### config.mk
export PLATFORM = ihp-sg13g2
export DESIGN_NAME = mac_accumulator
export DESIGN_NICKNAME = d
export VERILOG_FILES = /design/src/rtl/mac_accumulator_pkg.sv /design/src/rtl/mac_acc_lane.sv /design/src/rtl/mac_accumulator.sv
export SDC_FILE = /design/constraint.sdc
export NUM_CORES = 1
export LEC_CHECK = 0
export ABC_AREA = 1
export BUFFER_PORTS_ARGS = -buffer_cell sg13g2_buf_4
export CAP_MARGIN = 20
export CORE_MARGIN = 20
export CORE_UTILIZATION = 51
export CTS_CLUSTER_DIAMETER = 50
export DETAILED_ROUTE_END_ITERATION = 8
export GPL_TIMING_DRIVEN = 0
export PLACE_DENSITY = 0.73
export SLEW_MARGIN = 10
export SYNTH_ARGS = -nofsm -noshare
export SYNTH_HDL_FRONTEND = slang
export SYNTH_SLANG_ARGS = --single-unit
### constraint.sdc
create_clock -name clk -period 2.8 [get_ports clk]
set_input_delay 0.28 -clock clk [delete_from_list [all_inputs] [get_ports clk]]
set_output_delay 0.28 -clock clk [all_outputs]
set_load 0.02 [all_outputs]
### src/rtl/mac_accumulator_pkg.sv
// Shared constants for the MAC accumulator slice: default widths, cfg codes
// and the accumulator FSM state encoding.
package mac_accumulator_pkg;

  // Default lane accumulator width and minimum operand width.
  localparam int MAC_ACC_WIDTH = 32;
  localparam int MAC_MIN_WIDTH = 8;

  // cfg codes forwarded to mac_combiner.
  localparam logic [1:0] MAC_SINGLE = 2'd0;
  localparam logic [1:0] MAC_DUAL   = 2'd1;
  localparam logic [1:0] MAC_QUAD   = 2'd2;

  // IDLE: waiting for the first beat of a dot product; ACC: mid dot product.
  typedef enum logic {
    MAC_ACC_IDLE = 1'b0,
    MAC_ACC_ACC  = 1'b1
  } acc_state_t;

endpackage

### src/rtl/mac_acc_lane.sv
// One accumulator lane: running-sum register, adder with carry-out detection,
// optional saturation and a sticky overflow flag.
// MAC_ACC_SAT_EN defined: a carry clamps the lane to all-ones.
// sum/ovf present the lane value after the current beat, so the parent can
// capture the final result in the same clock as the last beat.
module mac_acc_lane #(
  parameter int ACC_WIDTH  = 32,
  parameter int PROD_WIDTH = 16
) (
  input  logic                  clk,
  input  logic                  rst,
  input  logic                  clear,
  input  logic                  load,
  input  logic                  add,
  input  logic [PROD_WIDTH-1:0] prod,
  output logic [ACC_WIDTH-1:0]  sum,
  output logic                  ovf
);

  logic [ACC_WIDTH-1:0] acc;
  logic                 acc_ovf;
  logic [ACC_WIDTH-1:0] prod_ext;
  logic [ACC_WIDTH:0]   wide;
  logic                 carry;

  assign prod_ext = ACC_WIDTH'(prod);
  assign wide     = {1'b0, acc} + {1'b0, prod_ext};
  assign carry    = wide[ACC_WIDTH];

  // Lane value after this beat: first beat replaces, later beats add.
  always_comb begin
    sum = acc;
    ovf = acc_ovf;
    if (load) begin
      sum = prod_ext;
      ovf = 1'b0;
    end else if (add) begin
`ifdef MAC_ACC_SAT_EN
      // Once clamped, any further add carries again (or adds zero), so the
      // lane stays at all-ones for the rest of the dot product.
      sum = carry ? {ACC_WIDTH{1'b1}} : wide[ACC_WIDTH-1:0];
`else
      sum = wide[ACC_WIDTH-1:0];
`endif
      ovf = acc_ovf | carry;
    end
  end

  // Accumulator register; cleared once its result has been handed off.
  always_ff @(posedge clk or negedge rst) begin
    if (!rst) begin
      acc     <= '0;
      acc_ovf <= 1'b0;
    end else if (clear) begin
      acc     <= '0;
      acc_ovf <= 1'b0;
    end else if (load || add) begin
      acc     <= sum;
      acc_ovf <= ovf;
    end
  end

endmodule

### src/rtl/mac_accumulator.sv
// Four-lane unsigned accumulator feeding mac_combiner. Sums per-lane products
// over one dot product and holds the lane sums plus captured cfg in result
// registers behind a valid/ready handshake; a held result stalls input.
// Optional feature macro: MAC_ACC_SAT_EN (per-lane saturation instead of wrap).
module mac_accumulator
  import mac_accumulator_pkg::*;
#(
  parameter int ACC_WIDTH  = MAC_ACC_WIDTH,
  parameter int PROD_WIDTH = 2 * MAC_MIN_WIDTH
) (
  input  logic                  clk,
  input  logic                  rst,
  input  logic [1:0]            cfg,
  input  logic                  in_valid,
  output logic                  in_ready,
  input  logic                  in_last,
  input  logic [PROD_WIDTH-1:0] prod0,
  input  logic [PROD_WIDTH-1:0] prod1,
  input  logic [PROD_WIDTH-1:0] prod2,
  input  logic [PROD_WIDTH-1:0] prod3,
  output logic                  out_valid,
  input  logic                  out_ready,
  output logic [ACC_WIDTH-1:0]  partial0,
  output logic [ACC_WIDTH-1:0]  partial1,
  output logic [ACC_WIDTH-1:0]  partial2,
  output logic [ACC_WIDTH-1:0]  partial3,
  output logic [1:0]            out_cfg,
  output logic [3:0]            ovf
);

  acc_state_t            state;
  logic [1:0]            cfg_hold;
  logic                  accept;
  logic                  result_load;
  logic                  lane_load;
  logic                  lane_add;
  logic [PROD_WIDTH-1:0] prod_arr [4];
  logic [ACC_WIDTH-1:0]  lane_sum [4];
  logic [3:0]            lane_ovf;

  // A held result blocks input unless it is being consumed this cycle.
  assign in_ready    = !out_valid || out_ready;
  assign accept      = in_valid && in_ready;
  assign lane_load   = accept && (state == MAC_ACC_IDLE);
  assign lane_add    = accept && (state == MAC_ACC_ACC);
  assign result_load = accept && in_last;

  assign prod_arr[0] = prod0;
  assign prod_arr[1] = prod1;
  assign prod_arr[2] = prod2;
  assign prod_arr[3] = prod3;

  genvar gi;
  generate
    for (gi = 0; gi < 4; gi++) begin : g_lane
      mac_acc_lane #(
        .ACC_WIDTH (ACC_WIDTH),
        .PROD_WIDTH(PROD_WIDTH)
      ) u_lane (
        .clk  (clk),
        .rst  (rst),
        .clear(result_load),
        .load (lane_load),
        .add  (lane_add),
        .prod (prod_arr[gi]),
        .sum  (lane_sum[gi]),
        .ovf  (lane_ovf[gi])
      );
    end
  endgenerate

  // FSM, cfg capture and result registers with the output handshake.
  always_ff @(posedge clk or negedge rst) begin
    if (!rst) begin
      state     <= MAC_ACC_IDLE;
      cfg_hold  <= MAC_SINGLE;
      out_valid <= 1'b0;
      partial0  <= '0;
      partial1  <= '0;
      partial2  <= '0;
      partial3  <= '0;
      out_cfg   <= MAC_SINGLE;
      ovf       <= '0;
    end else begin
      if (accept) begin
        case (state)
          MAC_ACC_IDLE: begin
            // cfg is only sampled on the first beat; later changes are ignored.
            cfg_hold <= cfg;
            state    <= in_last ? MAC_ACC_IDLE : MAC_ACC_ACC;
          end
          MAC_ACC_ACC: begin
            if (in_last) state <= MAC_ACC_IDLE;
          end
          default: state <= MAC_ACC_IDLE;
        endcase
      end

      if (result_load) begin
        // A new result may replace one being consumed in the same clock.
        out_valid <= 1'b1;
        partial0  <= lane_sum[0];
        partial1  <= lane_sum[1];
        partial2  <= lane_sum[2];
        partial3  <= lane_sum[3];
        out_cfg   <= (state == MAC_ACC_IDLE) ? cfg : cfg_hold;
        ovf       <= lane_ovf;
      end else if (out_ready) begin
        out_valid <= 1'b0;
      end
    end
  end

endmodule

Word level (Yosys, flattened, before mapping)
Cells that the tools add are included.
{"block": "op_classes", "addsub": 4, "n_mux": 36, "bitwise": 5, "n_reduce_logical": 9}
{"operator": "2-to-1 mux 32 bit", "count": 16}
{"operator": "adder 32 x 16 -> 33 bit", "count": 4}
{"operator": "2-to-1 mux 1 bit", "count": 19}
{"operator": "logical AND 1 bit", "count": 4}
{"operator": "bitwise OR 1 bit", "count": 4}
{"operator": "nonzero test 2 bit", "count": 2}
{"operator": "logical OR 1 bit", "count": 2}
{"operator": "2-to-1 mux 2 bit", "count": 1}
{"operator": "zero test 1 bit", "count": 1}
{"operator": "inverter 1 bit", "count": 1}
{"block": "word_totals", "reg_bits": 270, "in_bits": 71, "out_inout_bits": 136, "wordCells": 71}

Longest topological paths before layout
Gate-level depths: netlist of the first run.
{"block": "depth", "word_depth": 8, "ltp_mapped": 26, "mapped_depth_nobuf": 25}

Hierarchy
From an unflattened synthesis of the first run, not the netlist that was laid out.
{"block": "hier_totals", "cells_unflattened": 2104, "hier_area_um2": 28487.7}
{"mod": "mac_acc_lane", "instances": 4, "cells_each": 370, "area_each_um2": 4381.3}
{"mod": "mac_accumulator", "instances": 1, "cells_each": 624, "area_each_um2": 10962.6}

Worst setup path before layout of the first run
No wires, ideal clock.
{"block": "synth_timing", "path_kind": "input to register", "startpoint": "in prod2[0]", "endpoint": "reg partial2[26]", "arrival_ps": 1832, "t_required_ps": 2679, "setup_slack_ps": 847, "cell_stages": 22, "path_buffers": 0, "cell_sequence": "nand2_2 -> o21ai_1 -> nand2_2 -> nand2_2 -> nand3_1 -> nand2_2 -> nand3_1 -> nand2_2 -> nand3_1 -> nand2_2 -> nand2_2 -> nand2_2 -> nand2_2 -> nand2_2 -> nand2_2 -> nand2_2 -> nand3_1 -> nor2_2 -> nand3_1 -> nand2b_2 -> nand2_2 -> a21oi_2"}
{"block": "synth_between", "elab_chain_cells": 3}
{"item": "from (decl)", "line_no": "mac_accumulator.sv:19", "text": "input logic [PROD_WIDTH-1:0] prod2,"}
{"item": "adder 32 x 16 -> 33 bit", "line_no": "mac_acc_lane.sv:27", "text": "assign wide = {1'b0, acc} + {1'b0, prod_ext};"}
{"item": "2-to-1 mux 32 bit", "line_no": "mac_acc_lane.sv:37", "text": "end else if (add) begin"}
{"item": "2-to-1 mux 32 bit", "line_no": "mac_acc_lane.sv:34", "text": "if (load) begin"}
{"item": "to (signal assigned)", "line_no": "mac_accumulator.sv:104", "text": "partial2 <= lane_sum[2];"}
{"item": "to (decl)", "line_no": "mac_accumulator.sv:25", "text": "output logic [ACC_WIDTH-1:0] partial2,"}
Every way passes these cells.
A chain may end at the register's enable or synchronous reset.

Final worst setup path of the first run
{"block": "layout_timing", "startpoint": "reg state", "endpoint": "reg g_lane[1].u_lane.acc[1]"}
{"block": "layout_between", "elab_chain_cells": 5}
{"item": "from (decl)", "line_no": "mac_accumulator.sv:31", "text": "acc_state_t state;"}
{"item": "from (signal assigned)", "line_no": "mac_accumulator.sv:90", "text": "state <= in_last ? MAC_ACC_IDLE : MAC_ACC_ACC;"}
{"item": "logical AND 1 bit or inverter 1 bit (tied branches)"}
{"item": "2-to-1 mux 32 bit or logical AND 1 bit (tied branches)", "line_no": "mac_acc_lane.sv:37, mac_accumulator.sv:44"}
{"item": "2-to-1 mux 32 bit", "line_no": "mac_acc_lane.sv:34"}
{"item": "2-to-1 mux 32 bit", "line_no": "mac_acc_lane.sv:57", "text": "end else if (load || add) begin"}
{"item": "2-to-1 mux 32 bit", "line_no": "mac_acc_lane.sv:54", "text": "end else if (clear) begin"}
{"item": "to (signal assigned)", "line_no": "mac_acc_lane.sv:58", "text": "acc <= sum;"}
{"item": "to (decl)", "line_no": "mac_acc_lane.sv:20", "text": "logic [ACC_WIDTH-1:0] acc;"}
Parallel ways exist; a longest one is shown, timed or not. The select of a mux whose other input is x is not followed.

==> results of run 1 <==
==> registers in the layout (all words and copies together) (netlist names) <==
| name | cells |
|---|---|
| cfg_hold | 2 |
| g_lane.u_lane.acc | 128 |
| g_lane.u_lane.acc_ovf | 4 |
| out_cfg | 2 |
| out_valid | 1 |
| ovf | 4 |
| partial0 | 32 |
| partial1 | 32 |
| partial2 | 32 |
| partial3 | 32 |
| state | 1 |
==> placed cells by master (no fill, tap or decap), types with 5 or more instances in the layout <==
master and count:
nand2b_1 40, inv_4 6, and2_1 15, nand3_1 104
buf_16 52, buf_8 16, dfrbpq_1 270, nor2_2 8
nand2_1 356, buf_4 207, a221oi_1 5, and3_1 14
a22oi_1 42, xnor2_1 27, inv_2 12, inv_1 230
buf_1 190, or2_1 22, xor2_1 7, nor2b_1 12
o21ai_1 91, nand2_2 33, mux2_1 19, nor2_1 314
a21oi_1 147, nor3_1 38, nand4_1 13
==> report_power, final <==
group	internal [uW]	total, uW	switching, uW
logic	970	2380	1410
clock network	3020	4420	1410
registers	5980	6220	235
==> worst max-delay path: cells and delay by family, from the launching register on <==
kind | cells | cell delay (ps)
AO/OA/AOI/OAI | 2 | 280
flip-flops | 1 | 170
AND/OR/NAND/NOR | 3 | 330
buffers and inverters | 8 | 1680
==> cell usage after synthesis (5+ instances only) <==
cell / instances / area share, %
o21ai_1: 91 / 3.1
and2_1: 15 / 0.51
dfrbpq_1: 270 / 50
nand2_1: 356 / 9.7
buf_1: 71 / 1.9
nand3_1: 104 / 3.5
a221oi_1: 5 / 0.27
nor3_1: 38 / 1.3
xnor2_1: 27 / 1.5
and3_1: 14 / 0.67
nor2_2: 8 / 0.33
xor2_1: 7 / 0.38
nor2b_1: 12 / 0.41
mux2_1: 19 / 1.3
inv_1: 222 / 4.5
a22oi_1: 42 / 1.7
nand2_2: 33 / 1.3
a21oi_1: 147 / 5.0
nand2b_1: 40 / 1.4
or2_1: 22 / 0.75
nor2_1: 314 / 8.6
nand4_1: 13 / 0.53
==> per-layer routing <==
layer | global-route usage, % | vias to the layer above | routed length (um)
Metal1 | - | 7099 | -
Metal2 | 30.9 | 6493 | 35400
Metal3 | 19.3 | 495 | 30400
Metal4 | 0.839 | 4 | 4200
Metal5 | 0 | - | 24
==> area by class of cell <==
type | count | area, um^2
fill | 2604 | 17500
clock buffer | 64 | 2620
timing repair buffer | 325 | 3850
multi-input combinational | 1328 | 11500
inverter | 224 | 1220
buffer | 79 | 673
clock inverter | 24 | 181
sequential | 270 | 13200
==> through the flow <==
stage / hold slack (ps) / cell area (um^2)
after global placement: 287 / 29600
after global routing: 182 / 33300
after floorplan: 278 / 26600
after detailed placement: 288 / 30500
after CTS: 180 / 33300
final: 204 / 33300
==> cells by family after synthesis <==
group                  count (synthesis)
buffers and inverters                303
multiplexers                          19
AND/OR/NAND/NOR                      985
XOR/XNOR                              34
flip-flops                           270
AO/OA/AOI/OAI                        290
==> worst paths after layout <==
kind | to | slack, ps | cells past startpoint
hold reg to reg | partial0[27]$_DFFE_PN0P_ | 300 | 2
max in group asynchronous | g_lane[1].u_lane.acc[23]$_DFFE_PN0P_ | 1590 | 5
min in group asynchronous | g_lane[2].u_lane.acc[6]$_DFFE_PN0P_ | 500 | 3
setup / recovery | g_lane[1].u_lane.acc[1]$_DFFE_PN0P_ | 190 | 13
setup reg to reg | g_lane[1].u_lane.acc[1]$_DFFE_PN0P_ | 190 | 13
hold / removal | out_valid$_DFFE_PN0P_ | 200 | 3
==> impl_metrics.json, run 1 <==
{
  "place_inst": 2226,
  "grt_pass1_vias": 13600,
  "yosysWarnings": 1,
  "cts_made_buffers": 54,
  "period_needed_ps": 2610,
  "drtIter0Drc": 1016,
  "pwr_density_cell_mw_per_mm2": 391,
  "cp_max_fo": 8,
  "worst_pin_slew_ps": 398,
  "cp_slowest_cell": "buf_1",
  "finalWorstSetupSlack_ps": 191,
  "synthMuxAreaShare_pct": 1.29,
  "dp_hpwl_um": 56200,
  "drc": 0,
  "grt_max_degree": 9,
  "grt_antenna_before_repair": 0,
  "area_delta_synth_final_pct": 25.0,
  "final_hold_viol_count": 0,
  "die_w_um": 269,
  "slew_viol_final": 0,
  "wl_um": 70000,
  "drive_above_1_share_pct": 15.1,
  "avgSynthCellArea_um2": 14.0,
  "synth_ff_type": "dfrbpq_1",
  "ys_seq_area_share_pct": 49.6,
  "clockRootBuffer": "buf_8",
  "status": "complete, no violations",
  "dieArea_mm2": 0.0721,
  "htree_levels": 3,
  "nets": 2353,
  "finalClockSkew_ps": 11.4,
  "finalSetupViolCount": 0,
  "cts_tree": "done",
  "via_count": 14100,
  "cts.sinks": 270,
  "cts_setup_buffers": 0,
  "power_uw": 13000,
  "synth_area_mm2": 0.0266,
  "worstPathArrival_ps": 2780,
  "grt_usage_pct": 12.4,
  "min_from": "out_ready",
  "critPathKind": "reg2reg",
  "slowest_delay_ps": 290,
  "place_ws_ps": 78.7,
  "p_leak_uw": 1.32,
  "drt-pass1-iter-count": 4,
  "cp-start-kind": "flop",
  "yosys.area_share.xor_xnor_pct": 1.85,
  "hp-class": "in2reg",
  "n_tap_cell": 0,
  "synth-simple-area-share_pct": 29.8,
  "grt_setup_unrepaired": "no",
  "num_rows": 59,
  "clk_pin_slew_worst_paths_ps": 30,
  "ant_nets": 0,
  "worstPathCellList": "buf_1 -> inv_1 -> nor2_1 -> buf_1 -> buf_1 -> buf_1 -> buf_1 -> buf_1 -> buf_1 -> nand2_1 -> o21ai_1 -> nand2_1 -> o21ai_1",
  "clock.fmax_mhz": 383,
  "syn_inst": 1901,
  "n_antenna_cell": 0,
  "slew_headroom_pct": 84.1,
  "dieHeight_um": 269,
  "tns_ps": 0,
  "r2r-start": "state$_DFFE_PN0P_",
  "fin_crit_sh_pct": 93.2,
  "synth_compound_area_share_pct": 10.3,
  "start_util_pct": 52.4,
  "holdBufCountCts": 0,
  "synthDistinctLibCells": 35,
  "ys_seq_elements": 270,
  "synthesis.nets": 1972,
  "port_buffers": 206,
  "required_ps": 2970,
  "gp_congestion": 0.519,
  "synth_comb_area_leader": "simple AND/OR/NAND/NOR gates",
  "fin_util_pct": 65.5,
  "ios": 207,
  "irDropWorstVdd_uv": 24800,
  "clk_path_buf_depth": 3,
  "drv_fanout": 0,
  "grt_pass1_wl_um": 102000,
  "cap_violations": 0,
  "crit_path_start": "state$_DFFE_PN0P_",
  "final_cells": 2314,
  "core-area_mm2": 0.0508,
  "overflow": 0,
  "worstSetupEndpointType": "flop",
  "clkLatencyLatePin_ps": 320,
  "ctsResizeCount": 0,
  "wl_per_cell_um": 30.2,
  "crit_top_cell": "buf_1",
  "viasPerCell": 6.09
}
No activity file was read; power rests on OpenSTA's default activity.
==> run 2: changes to the inputs <==
--- a/config.mk
+++ b/config.mk
@@ -8,7 +8,6 @@
 export ABC_AREA = 1
 export BUFFER_PORTS_ARGS = -buffer_cell sg13g2_buf_4
 export CAP_MARGIN = 20
-export CORE_MARGIN = 20
 export CORE_UTILIZATION = 51
 export CTS_CLUSTER_DIAMETER = 50
 export DETAILED_ROUTE_END_ITERATION = 8
==> run 2 against run 1 <==
Net effect:
- setup slack improved by 53 ps
- global-route usage up 0.41 points
- first-iteration DRC count decreased by 12%
- maximum frequency grew 2.1%
- sequential power about the same
==> impl_metrics.json, run 2 (synthesis gave the netlist of run 1 again) <==
{
  "status": "complete, no violations",
  "port_buffers": 206,
  "wl_per_cell_um": 30.0,
  "drc": 0,
  "worstPathCellList": "buf_1 -> inv_1 -> nor2_1 -> buf_1 -> buf_1 -> buf_1 -> buf_1 -> buf_1 -> buf_1 -> nand2_1 -> o21ai_1 -> nand2_1 -> o21ai_1",
  "pwr_density_cell_mw_per_mm2": 389,
  "largest_reg_flops": 128,
  "p_leak_uw": 1.39,
  "period_needed_ps": 2560,
  "worst_pin_slew_ps": 399,
  "dieHeight_um": 264,
  "num_rows": 60,
  "required_ps": 2980,
  "clock.fmax_mhz": 391,
  "clockRootBuffer": "buf_8",
  "ctsResizeCount": 0,
  "finalClockSkew_ps": 8.13,
  "cts_tree": "done",
  "die_w_um": 264,
  "nFillCells": 2620,
  "clk_pin_slew_worst_paths_ps": 30,
  "drv_fanout": 0,
  "clkLatencyLatePin_ps": 320,
  "ant_nets": 0,
  "ios": 207,
  "wl_um": 69100,
  "viasPerCell": 6.13,
  "htree_levels": 3,
  "hold-worst-slack_ps": 215,
  "drive_above_1_share_pct": 14.9,
  "slowest_delay_ps": 280,
  "place_inst": 2227,
  "wl_metal4_um": 4230,
  "grt_antenna_before_repair": 0,
  "via_count": 14100,
  "cts_made_buffers": 53,
  "dp_hpwl_um": 55400,
  "grt_pass1_vias": 13700,
  "regArea_mm2": 0.0132,
  "crit_top_cell": "buf_1",
  "layout_commonest_cell": "nand2_1",
  "clk_path_buf_depth": 3,
  "power_uw": 12900,
  "final_cells": 2306,
  "holdBufCountCts": 0,
  "hp-class": "in2reg",
  "n_antenna_cell": 0,
  "layout_common_cells": "nand2_1, nor2_1, dfrbpq_1",
  "cp-start-kind": "flop",
  "fin_crit_sh_pct": 91.3,
  "drt-metal2-wl_um": 34500,
  "tns_ps": 0,
  "core-area_mm2": 0.0517,
  "grt_pass1_wl_um": 102000,
  "critPathKind": "reg2reg",
  "cp_max_fo": 8,
  "grt_usage_pct": 12.8,
  "worstSetupEndpointType": "flop",
  "finalSetupViolCount": 0,
  "top_layer_used": "Metal5",
  "slew_viol_final": 0,
  "final_hold_viol_count": 0,
  "multi_input_area_mm2": 0.0115,
  "worstPathArrival_ps": 2730,
  "irDropWorstVdd_uv": 9700,
  "dieArea_mm2": 0.0695,
  "start_util_pct": 51.5,
  "slew_headroom_pct": 84.1,
  "drt-pass1-iter-count": 5,
  "n_tap_cell": 0,
  "cp_slowest_cell": "buf_1",
  "cts.sinks": 270,
  "drtIter0Drc": 897,
  "area_delta_synth_final_pct": 24.6,
  "grt_max_degree": 9,
  "nets": 2353,
  "overflow": 0,
  "gp_congestion": 0.508,
  "cap_violations": 0,
  "cts_setup_buffers": 0,
  "fin_util_pct": 64.2,
  "grt_setup_unrepaired": "no",
  "route.metal3.wl_um": 30400,
  "max_flop_register": "g_lane.u_lane.acc"
}
run 2: metrics by stage:
stage	setup WS [ps]	instance area [um^2]
CTS	269	33200
floorplan	847	26600
global route	89.8	33200
global placement	425	29600
finish	244	33200
detailed placement	130	30500
run 2: final timing paths:
| kind | from | end | slack [ps] | depth (start not counted) |
|---|---|---|---|---|
| worst max-delay path | state$_DFFE_PN0P_ | g_lane[1].u_lane.acc[1]$_DFFE_PN0P_ | 240 | 13 |
| worst min-delay path | out_ready | out_valid$_DFFE_PN0P_ | 220 | 3 |
| worst max register to register | state$_DFFE_PN0P_ | g_lane[1].u_lane.acc[1]$_DFFE_PN0P_ | 240 | 13 |
| worst min register to register | partial1[31]$_DFFE_PN0P_ | partial1[31]$_DFFE_PN0P_ | 290 | 2 |
| max in group asynchronous | rst | g_lane[1].u_lane.acc[0]$_DFFE_PN0P_ | 1450 | 6 |
| min in group asynchronous | rst | partial1[29]$_DFFE_PN0P_ | 640 | 3 |
run 2: critical path, delay by kind of cell, from the launching register on:
kind	cells	cell delay, ps
compound gates	2	260
buf+inv	8	1630
flops	1	160
simple gates	3	350
run 2: layer usage:
| metal | global-route usage, % | vias to the layer above |
|---|---|---|
| Metal3 | 20.2 | 512 |
| Metal4 | 0.727 | 8 |
| Metal5 | 0 | - |
| Metal1 | - | 7094 |
| Metal2 | 31.7 | 6530 |
run 2: final cells by class:
cell class | count | share of cell area [%]
clock buffer | 64 | 7.82
buffer | 79 | 2.03
sequential | 270 | 39.8
timing repair buffer | 326 | 11.6
multi-input combinational | 1328 | 34.7
clock inverter | 15 | 0.317
inverter | 224 | 3.68
run 2: power by group:
group / total [uW] / switching [uW] / internal (uW)
logic: 2360 / 1390 / 969
registers: 6230 / 244 / 5980
clock network: 4320 / 1360 / 2970
==> run 3: changes to the inputs <==
--- a/config.mk
+++ b/config.mk
@@ -16,4 +16,5 @@
 export SLEW_MARGIN = 10
 export SYNTH_ARGS = -nofsm -noshare
 export SYNTH_HDL_FRONTEND = slang
+export SYNTH_HIERARCHICAL = 1
 export SYNTH_SLANG_ARGS = --single-unit
==> run 3 against run 2 <==
Net effect:
- largest cell class unchanged
- register-to-register slack better by 60 ps
- total power is 2.4% higher
- synthesized cell count increased by 11%
- first-iteration DRC count increased by 3.9%
- global-route usage decreased by 1.3 points
- utilization shrank 0.23 points
- worst hold slack better by 20 ps
- clock power rose by 3%
- non-clock buffer count increased by 37
- setup slack better by 61 ps
==> impl_metrics.json, run 3 <==
{
  "wl_per_cell_um": 25.9,
  "ys_seq_area_share_pct": 46.4,
  "cp_max_fo": 8,
  "yosysTopAreaCellShare_pct": 46.4,
  "gp_congestion": 0.504,
  "tns_ps": 0,
  "drive_above_1_share_pct": 17.2,
  "finalClockSkew_ps": 11.0,
  "final_hold_viol_count": 0,
  "clkLatencyLatePin_ps": 320,
  "avgSynthCellArea_um2": 13.5,
  "nFillCells": 2871,
  "worstSetupEndpointType": "flop",
  "finalSetupViolCount": 0,
  "via_count": 15500,
  "slew_viol_final": 0,
  "largest_reg_flops": 128,
  "worstPathCellList": "buf_8 -> buf_1 -> buf_8 -> buf_1 -> nand2_1 -> nor2_1 -> buf_2 -> buf_2 -> inv_1 -> nor2_1 -> buf_1 -> buf_1 -> nand2_1 -> o21ai_1 -> nand4_1 -> nand2_1",
  "p_leak_uw": 1.48,
  "cp-start-kind": "primary input",
  "drv_fanout": 0,
  "cts_tree": "done",
  "regArea_mm2": 0.0132,
  "wl_um": 65900,
  "synthesis.nets": 2175,
  "period_needed_ps": 2490,
  "hold-worst-slack_ps": 235,
  "synth-simple-area-share_pct": 37.4,
  "max_flop_register": "g_lane.u_lane/acc",
  "crit_family": "buffers and inverters",
  "grt_pass1_vias": 15300,
  "grt_usage_pct": 11.6,
  "grt_antenna_before_repair": 0,
  "yosysTopAreaCell": "dfrbpq_1",
  "power_uw": 13200,
  "crit_top_cell": "buf_1",
  "clk_pin_slew_worst_paths_ps": 30,
  "cp_slowest_cell": "buf_1",
  "layout_common_cells": "nand2_1, dfrbpq_1, nor2_1",
  "cap_violations": 0,
  "nets": 2582,
  "overflow": 0,
  "rr_worst_depth": 17,
  "cts_made_buffers": 55,
  "status": "complete, no violations",
  "irDropWorstVdd_uv": 13800,
  "port_buffers": 204,
  "synthMuxAreaShare_pct": 0,
  "cts.sinks": 270,
  "core-area_mm2": 0.0552,
  "synth.most_common_cell": "nand2_1",
  "hp-class": "in2reg",
  "crit_cells": 16,
  "dp_hpwl_um": 52200,
  "synthDistinctLibCells": 32,
  "htree_levels": 3,
  "n_antenna_cell": 0,
  "clock.fmax_mhz": 401,
  "grt_setup_unrepaired": "no",
  "synth_comb_area_leader": "simple AND/OR/NAND/NOR gates",
  "holdPathStages": 3,
  "die_w_um": 271,
  "multi_input_area_mm2": 0.0131,
  "area_delta_synth_final_pct": 24.1,
  "worstPathArrival_ps": 2700,
  "synth_compound_area_share_pct": 7.41,
  "dieHeight_um": 271,
  "synth_area_leaders": "dfrbpq_1, nand2_1, nor2_1",
  "place_inst": 2452,
  "path_buf_inv": 9,
  "clockRootBuffer": "buf_8",
  "drc": 0,
  "syn_inst": 2104,
  "start_util_pct": 51.6,
  "synth_area_mm2": 0.0285,
  "required_ps": 3000,
  "yosys.area_share.xor_xnor_pct": 1.02,
  "drtIter0Drc": 932,
  "synth_common_cells": "nand2_1, dfrbpq_1, nor2_1",
  "drt-pass1-iter-count": 5,
  "slowest_delay_ps": 280,
  "grt_pass1_wl_um": 102000,
  "yosysWarnings": 7,
  "slew_headroom_pct": 85.8,
  "synth_ff_type": "dfrbpq_1",
  "clk_path_buf_depth": 3,
  "final_cells": 2543,
  "layout_commonest_cell": "nand2_1",
  "viasPerCell": 6.09,
  "worst_pin_slew_ps": 356,
  "ant_nets": 0,
  "n_tap_cell": 0,
  "ios": 207,
  "critPathKind": "in2reg",
  "pwr_density_cell_mw_per_mm2": 374,
  "dieArea_mm2": 0.0736,
  "fin_crit_sh_pct": 89.1,
  "ys_seq_elements": 270,
  "grt_max_degree": 9,
  "num_rows": 62
}
[run 3: metal layers]
layer	routed length, um	vias to the layer above	part of all wire (%)	track usage, %
Metal2	34800	7111	53	29.0
Metal4	2570	0	3.9	0.333
Metal5	0	-	0	0
Metal1	-	7883	-	-
Metal3	28500	481	43	18.0
[run 3: stage by stage]
step	worst slack, ps	cell area, um^2	util [%]
finish	305	35400	64.0
global placement	-592	31500	56.9
detailed placement	-553	32500	58.8
floorplan	615	28500	-
global route	21.9	35400	64.0
CTS	113	35300	63.9
[run 3: timing repair]
item / in CTS / in global routing
pin swaps: 0 / 1
gates cloned: 0 / 0
setup buffers: 0 / 2
endpoints found under the setup margin: 217 / 40
gates resized for setup: 5 / 3
hold buffers: 0 / 0
[run 3: logic make-up after synthesis]
logic type	count (synthesis)
XOR/XNOR	20
flip-flops	270
AO/OA/AOI/OAI	216
AND/OR/NAND/NOR	1272
buffers and inverters	326
[run 3: path summary, 6_finish.rpt]
| check | from | end | slack (ps) |
|---|---|---|---|
| worst max-delay path | in_valid | partial0[4]$_DFFE_PN0P_ | 310 |
| worst min-delay path | prod1[14] | g_lane[1].u_lane/acc[14]$_DFFE_PN0P_ | 240 |
| worst max register to register | out_valid$_DFFE_PN0P_ | partial0[4]$_DFFE_PN0P_ | 310 |
| worst min register to register | partial2[9]$_DFFE_PN0P_ | partial2[9]$_DFFE_PN0P_ | 290 |
| max in group asynchronous | rst | partial0[8]$_DFFE_PN0P_ | 1380 |
| min in group asynchronous | rst | partial2[0]$_DFFE_PN0P_ | 550 |
[run 3: layout make-up]
| class | count | share of cell area, % |
|---|---|---|
| clock inverters | 23 | 0.462 |
| clock buffers | 66 | 7.48 |
| flip-flops and latches | 270 | 37.4 |
| plain buffers | 92 | 2.44 |
| inverters | 234 | 3.78 |
| multi-input cells | 1508 | 37.0 |
| repair buffers | 350 | 11.5 |
[run 3: worst reg2reg max path: cells and delay by family, from the launching register on]
family / cells / stage delay, ps
buffers and inverters: 9 / 1280
AND/OR/NAND/NOR: 7 / 730
AO/OA/AOI/OAI: 1 / 160
flip-flops: 1 / 190
[run 3: report_power, final]
part,total (uW),internal [uW],switching (uW)
registers,6290,6030,260
clock network,4430,3030,1400
logic,2500,1030,1470
total,13200,10100,3130
